$ cat src/rtl/add_pipe_if.sv
// rtl/add_pipe_if.sv - valid/ready stream bundle for the pipelined adder
// Purpose: groups the operand stream into the adder and the result stream out of it.
// Signals:
//   in_valid, in_ready, a, b, cin      operand stream (producer -> adder)
//   out_valid, out_ready, sum, cout    result stream (adder -> consumer)
//   ovf                                signed overflow, present only with ADD_PIPE_OVF_EN
// Modports: slave = adder side, master = environment (producer + consumer) side.
interface add_pipe_if #(
   parameter int WIDTH = 8
);
   logic             in_valid;
   logic             in_ready;
   logic [WIDTH-1:0] a;
   logic [WIDTH-1:0] b;
   logic             cin;
   logic             out_valid;
   logic             out_ready;
   logic [WIDTH-1:0] sum;
   logic             cout;
`ifdef ADD_PIPE_OVF_EN
   logic             ovf;
`endif

   modport slave (
      input  in_valid, a, b, cin, out_ready,
      output in_ready, out_valid, sum, cout
`ifdef ADD_PIPE_OVF_EN
      , output ovf
`endif
   );

   modport master (
      output in_valid, a, b, cin, out_ready,
      input  in_ready, out_valid, sum, cout
`ifdef ADD_PIPE_OVF_EN
      , input ovf
`endif
   );
endinterface

$ cat src/rtl/add_pipe.sv
// rtl/add_pipe.sv - pipelined, handshaked carry-chain adder
// Purpose: sum = a + b + cin (mod 2^WIDTH) computed over STAGES register stages,
//   one CHUNK = WIDTH/STAGES slice per stage; latency STAGES, throughput 1/cycle.
// Parameters: WIDTH (>= 1), STAGES (WIDTH % STAGES == 0).
// Ports:
//   clk   rising-edge clock
//   rst   asynchronous active-high reset
//   bus   add_pipe_if.slave: in_valid/in_ready/a/b/cin in, out_valid/out_ready/sum/cout out
// Option macro ADD_PIPE_OVF_EN: adds the registered signed-overflow output bus.ovf.
module add_pipe #(
   parameter int WIDTH  = 8,
   parameter int STAGES = 2
) (
   input logic       clk,
   input logic       rst,
   add_pipe_if.slave bus
);
   localparam int CHUNK = WIDTH / STAGES;

   if (WIDTH < 1 || STAGES < 1 || (WIDTH % STAGES) != 0) begin : g_param_check
      $error("add_pipe: WIDTH must be >= 1 and an exact multiple of STAGES");
   end

   // Per-stage state: valid, carry out of this stage's chunk, sum so far, and the
   // operands carried forward so later stages can reach their chunks.
   logic             vld     [STAGES];
   logic             carry   [STAGES];
   logic [WIDTH-1:0] sum_r   [STAGES];
   logic [WIDTH-1:0] a_r     [STAGES];
   logic [WIDTH-1:0] b_r     [STAGES];

   logic             vld_n   [STAGES];
   logic             carry_n [STAGES];
   logic [WIDTH-1:0] sum_n   [STAGES];
   logic [WIDTH-1:0] a_n     [STAGES];
   logic [WIDTH-1:0] b_n     [STAGES];
   logic [CHUNK:0]   part_n  [STAGES];
   logic             adv;

   function automatic logic [CHUNK:0] add_chunk(input logic [WIDTH-1:0] x,
                                                input logic [WIDTH-1:0] y,
                                                input logic             c,
                                                input int               k);
      return {1'b0, x[k*CHUNK +: CHUNK]} + {1'b0, y[k*CHUNK +: CHUNK]} + {{CHUNK{1'b0}}, c};
   endfunction

   // The whole pipe moves as one: it only stalls when a finished result is blocked.
   assign adv          = !vld[STAGES-1] || bus.out_ready;
   assign bus.in_ready = adv;

   always_comb begin
      vld_n[0]   = bus.in_valid;
      a_n[0]     = bus.a;
      b_n[0]     = bus.b;
      part_n[0]  = add_chunk(bus.a, bus.b, bus.cin, 0);
      sum_n[0]   = '0;
      sum_n[0][0 +: CHUNK] = part_n[0][CHUNK-1:0];
      carry_n[0] = part_n[0][CHUNK];
      for (int k = 1; k < STAGES; k++) begin
         vld_n[k]   = vld[k-1];
         a_n[k]     = a_r[k-1];
         b_n[k]     = b_r[k-1];
         part_n[k]  = add_chunk(a_r[k-1], b_r[k-1], carry[k-1], k);
         sum_n[k]   = sum_r[k-1];
         sum_n[k][k*CHUNK +: CHUNK] = part_n[k][CHUNK-1:0];
         carry_n[k] = part_n[k][CHUNK];
      end
   end

`ifdef ADD_PIPE_OVF_EN
   logic ovf_r;
   logic ovf_n;
   // a ^ b ^ sum at the MSB recovers the carry into the MSB; xor with cout gives overflow.
   always_comb begin
      ovf_n = a_n[STAGES-1][WIDTH-1] ^ b_n[STAGES-1][WIDTH-1]
            ^ sum_n[STAGES-1][WIDTH-1] ^ carry_n[STAGES-1];
   end
   assign bus.ovf = ovf_r;
`endif

   always_ff @(posedge clk or posedge rst) begin
      if (rst) begin
         for (int k = 0; k < STAGES; k++) begin
            vld[k]   <= 1'b0;
            carry[k] <= 1'b0;
            sum_r[k] <= '0;
            a_r[k]   <= '0;
            b_r[k]   <= '0;
         end
`ifdef ADD_PIPE_OVF_EN
         ovf_r <= 1'b0;
`endif
      end else if (adv) begin
         for (int k = 0; k < STAGES; k++) begin
            vld[k]   <= vld_n[k];
            carry[k] <= carry_n[k];
            sum_r[k] <= sum_n[k];
            a_r[k]   <= a_n[k];
            b_r[k]   <= b_n[k];
         end
`ifdef ADD_PIPE_OVF_EN
         ovf_r <= ovf_n;
`endif
      end
   end

   assign bus.out_valid = vld[STAGES-1];
   assign bus.sum       = sum_r[STAGES-1];
   assign bus.cout      = carry[STAGES-1];
endmodule

$ cat src/flat_wrapper.sv
// flat-port wrapper written by rule: the top's interface ports become plain ports
module add_pipe_flat 
#(
   parameter int WIDTH  = 8,
   parameter int STAGES = 2
)
  (clk, rst, bus_in_valid, bus_a, bus_b, bus_cin, bus_out_ready, bus_in_ready, bus_out_valid, bus_sum, bus_cout);
  add_pipe_if #(.WIDTH(WIDTH)) bus_i ();
  input logic clk;
  input logic rst;
  input wire logic [$bits(bus_i.in_valid)-1:0] bus_in_valid;
  input wire logic [$bits(bus_i.a)-1:0] bus_a;
  input wire logic [$bits(bus_i.b)-1:0] bus_b;
  input wire logic [$bits(bus_i.cin)-1:0] bus_cin;
  input wire logic [$bits(bus_i.out_ready)-1:0] bus_out_ready;
  output wire logic [$bits(bus_i.in_ready)-1:0] bus_in_ready;
  output wire logic [$bits(bus_i.out_valid)-1:0] bus_out_valid;
  output wire logic [$bits(bus_i.sum)-1:0] bus_sum;
  output wire logic [$bits(bus_i.cout)-1:0] bus_cout;
  assign bus_i.in_valid = bus_in_valid;
  assign bus_i.a = bus_a;
  assign bus_i.b = bus_b;
  assign bus_i.cin = bus_cin;
  assign bus_i.out_ready = bus_out_ready;
  assign bus_in_ready = bus_i.in_ready;
  assign bus_out_valid = bus_i.out_valid;
  assign bus_sum = bus_i.sum;
  assign bus_cout = bus_i.cout;
  add_pipe #(.WIDTH(WIDTH), .STAGES(STAGES)) u_core (.clk(clk), .rst(rst), .bus(bus_i));
endmodule
$ cat config.mk
export PLATFORM = asap7
export DESIGN_NAME = add_pipe_flat
export DESIGN_NICKNAME = d
export VERILOG_FILES = /design/src/rtl/add_pipe_if.sv /design/src/rtl/add_pipe.sv /design/src/flat_wrapper.sv
export SDC_FILE = /design/constraint.sdc
export NUM_CORES = 1
export LEC_CHECK = 0
export BUFFER_PORTS_ARGS = -buffer_cell BUFx2_ASAP7_75t_R
export CELL_PAD_IN_SITES_DETAIL_PLACEMENT = 1
export CELL_PAD_IN_SITES_GLOBAL_PLACEMENT = 2
export CORE_MARGIN = 0.75
export CORE_UTILIZATION = 39
export CORNER = TC
export CTS_CLUSTER_DIAMETER = 40
export CTS_CLUSTER_SIZE = 24
export DETAILED_ROUTE_END_ITERATION = 16
export PLACE_DENSITY = 0.95
export SYNTH_ARGS = -nofsm -noshare
export SYNTH_HDL_FRONTEND = slang
export SYNTH_SLANG_ARGS = --single-unit
$ cat constraint.sdc
# times in ps, capacitances in fF
create_clock -name clk -period 413 [get_ports clk]
set_clock_uncertainty 5 [all_clocks]
set_input_delay 20.65 -clock clk [delete_from_list [all_inputs] [get_ports clk]]
set_output_delay 20.65 -clock clk [all_outputs]
set_load 5 [all_outputs]
==> flow_metrics.env <==
export IMPL_status="complete, no violations"
export IMPL_grt_pass1_vias=1376
export IMPL_drc=0
export IMPL_period_share=0.733
export IMPL_min_period_ps=303
export IMPL_synth_area_um2=18.5
export IMPL_powerDensity_nw_per_um2=9250
export IMPL_die_y_um=8.38
export IMPL_maxSlewViolCount=0
export IMPL_io_pins=32
export IMPL_synth_largest_area_cell="DFFASRHQNx1"
export IMPL_hold_depth=4
export IMPL_avgSynthCellArea_um2=0.154
export IMPL_yosysWarnings=1
export IMPL_fin_ws_ps=110
export IMPL_rsz0062_at_grt="false"
export IMPL_nets=222
export IMPL_clockRootBuffer="BUFx2"
export IMPL_r2r_slack_ps=127
export IMPL_critPathKind="flip-flop to primary output"
export IMPL_startpoint_type="flip-flop"
export IMPL_required_ps=387
export IMPL_die_area_um2=70.2
export IMPL_worst_ep_arrival_time_ps=277
export IMPL_synth_top_cell_area_share=0.493
export IMPL_cp_end_kind="primary output"
export IMPL_cts_resized=0
export IMPL_synth_top_cells_by_area="DFFASRHQNx1, OA21x2, NAND2x1"
export IMPL_drv_cap=0
export IMPL_seq_power_share=0.404
export IMPL_holdPathEnd="u_core.sum_n[3]$_DFFE_PP0P_"
export IMPL_r2r_start="u_core.a_n[4]$_DFFE_PP0P_"
export IMPL_clk_latency_ps=49
export IMPL_vias_per_cell=5.12
export IMPL_crit_path_top_delay_cell="DFFASRHQNx1"
export IMPL_worst_pin_slew_ps=205
export IMPL_rows=25
export IMPL_area_growth_pct=34.2
export IMPL_cts_sinks=24
export IMPL_hold_violations=0
export IMPL_numCtsBuffers=3
export IMPL_synth_distinct_cells=22
export IMPL_crit_family="buffers and inverters"
export IMPL_fin_setup_tns_ps=0
export IMPL_min_from="bus_b[3]"
export IMPL_p_sw_mw=0.0839
export IMPL_gp_congestion=0.488
export IMPL_maxSlewHeadroom=0.358
export IMPL_leakage_nw=15.0
export IMPL_drtIter0Drc=29
export IMPL_cts_max_level=1
export IMPL_postRouteAntennaNets=0
export IMPL_vias=1259
export IMPL_slowest_delay_ps=78
export IMPL_seq_area_frac_synth=0.493
export IMPL_hold_path_class="input pin to flip-flop"
export IMPL_crit_path_max_fanout=33
export IMPL_pre_cts_ws_ps=134
export IMPL_p_comb_frac=0.439
export IMPL_swShare=0.366
export IMPL_fp_dieW_um=8.38
export IMPL_critPathBufInv=2
export IMPL_total_power_mw=0.229
export IMPL_grt_pass1_wl_um=564
export IMPL_synth_common_cells="DFFASRHQNx1, INVx1, NAND2x1, OA21x2, AO21x1"
export IMPL_cp_cell_sequence="NOR2x2 > INVx3 > BUFx2"
export IMPL_p_int_mw=0.145
export IMPL_syn_inst=120
export IMPL_start_util=0.399
export IMPL_grt_ovfl_total=0
export IMPL_fin_util=0.535
export IMPL_ir_drop_mv=1.74
export IMPL_r2r_end="u_core.bus.cout$_DFFE_PP0P_"
export IMPL_tritoncts="built"
export IMPL_synth_top_flop_cell="DFFASRHQNx1"
export IMPL_dpl_hpwl_um=241
export IMPL_avgRoutedWirePerCell_um=1.29
export IMPL_core_region_area_um2=46.3
export IMPL_finalSetupViolCount=0
export IMPL_drive_gt1_frac=0.474
export IMPL_portBuffers=31
export IMPL_routed_wl_um=318
export IMPL_firstDrtPassIters=2
export IMPL_rr_worst_depth=8
export IMPL_grt_max_degree=34
export IMPL_synthArstFlopShare=1.00
export IMPL_globalRouteTotalUtil=0.0628
export IMPL_synth_most_common_cell="DFFASRHQNx1"
export IMPL_path_clk_slew_ps=40
export IMPL_insertedDiodeCount=0
export IMPL_synth_seq_cells=24
export IMPL_cts_buffer_depth=2
export IMPL_clockPowerShare=0.157
export IMPL_max_freq_ghz=3.30
cells by family (layout without fill, tap and decap cells):
kind of cell,after synthesis,count (layout),synth area share
adders and majority gates,11,11,0.0940
AOI/OAI and AO/OA,25,25,0.134
xor gates and xnor gates,7,7,0.0624
other,1,24,0.00237
DFF,24,24,0.493
buffers and inverters,24,77,0.0727
and+or+nand+nor,28,28,0.141
per-layer routing:
| layer | vias to the layer above | routed length [µm] | global-route usage |
|---|---|---|---|
| M1 | 491 | - | - |
| M4 | 16 | 19 | 0.0168 |
| M5 | 0 | 14 | 0.0202 |
| M6 | 0 | 0 | 0 |
| M3 | 52 | 167 | 0.144 |
| M2 | 700 | 117 | 0.122 |
| M7 | - | 0 | 0 |
layout make-up:
class / count / area, µm²
fill: 342 / 21.5
sequential: 24 / 9.10
multi-input combinational: 71 / 7.98
timing repair buffer: 53 / 3.86
tap: 50 / 1.46
tie: 24 / 1.05
inverter: 20 / 0.933
clock buffer: 4 / 0.394
worst max path at each step:
stage	cells past startpoint	slack, ps	to	from
2_1_floorplan	8	149	u_core.bus.cout$_DFFE_PP0P_	u_core.a_n[4]$_DFFE_PP0P_
3_3_place_gp	8	142	u_core.bus.cout$_DFFE_PP0P_	u_core.a_n[4]$_DFFE_PP0P_
3_5_place_dp	8	134	u_core.bus.cout$_DFFE_PP0P_	u_core.a_n[4]$_DFFE_PP0P_
4_1_cts	3	107	bus_in_ready	u_core.bus.out_valid$_DFFE_PP0P_
5_1_grt	3	97	bus_in_ready	u_core.bus.out_valid$_DFFE_PP0P_
6_report	3	110	bus_in_ready	u_core.bus.out_valid$_DFFE_PP0P_
cell usage in the layout (no fill, tap or decap):
| cell type | n |
|---|---|
| NOR2x1 | 4 |
| OR4x1 | 2 |
| AO21x1 | 9 |
| AOI21x1 | 2 |
| OA21x2 | 12 |
| NOR2x2 | 1 |
| XNOR2x1 | 2 |
| FAx1 | 4 |
| TIEHIx1 | 24 |
| INVx3 | 2 |
| BUFx8 | 1 |
| XOR2x2 | 3 |
| INVx1 | 18 |
| XNOR2x2 | 2 |
| NAND2x1 | 12 |
| DFFASRHQNx1 | 24 |
| AND2x2 | 8 |
| OA211x2 | 1 |
| BUFx2 | 56 |
| OAI21x1 | 1 |
| NAND3x1 | 1 |
| MAJx2 | 7 |
stage by stage:
stage | hold WS [ps] | cell area, µm² | cells
final | 2.69 | 24.8 | 246
after global routing | 2.76 | 24.8 | 246
after CTS | 2.31 | 24.8 | 246
after detailed placement | 40.8 | 22.8 | 220
after global placement | 40.5 | 22.8 | 220
after floorplan | 23.5 | 19.5 | 143
power by group through the flow:
stage               sequential [mW]  combinational (mW)  clock, mW
finish                       0.0924               0.101     0.0360
global route                 0.0935               0.106     0.0382
CTS                          0.0928               0.101     0.0370
detailed placement           0.0950              0.0971          0
global placement             0.0945              0.0961          0
floorplan                    0.0932              0.0792          0
sequential cells by signal, indices dropped and copies added (netlist names):
register / cells
u_core.a_n: 4
u_core.bus.out_valid: 1
u_core.bus.sum: 8
u_core.b_n: 4
u_core.vld: 1
u_core.bus.cout: 1
u_core.carry: 1
u_core.sum_n: 4
worst register-to-register path, delay by kind of cell (launching register included):
family / cells / stage delay [ps]
AOI/OAI and AO/OA: 1 / 25
DFF: 1 / 63
adders and majority gates: 4 / 125
and+or+nand+nor: 1 / 10
buffers and inverters: 2 / 42
what timing repair did:
| item | CTS | global route |
|---|---|---|
| endpoints found under the hold margin | 11 | 0 |
| hold buffers | 22 | 0 |
| setup buffers | 0 | 0 |
(Power assumes the default switching activity.)
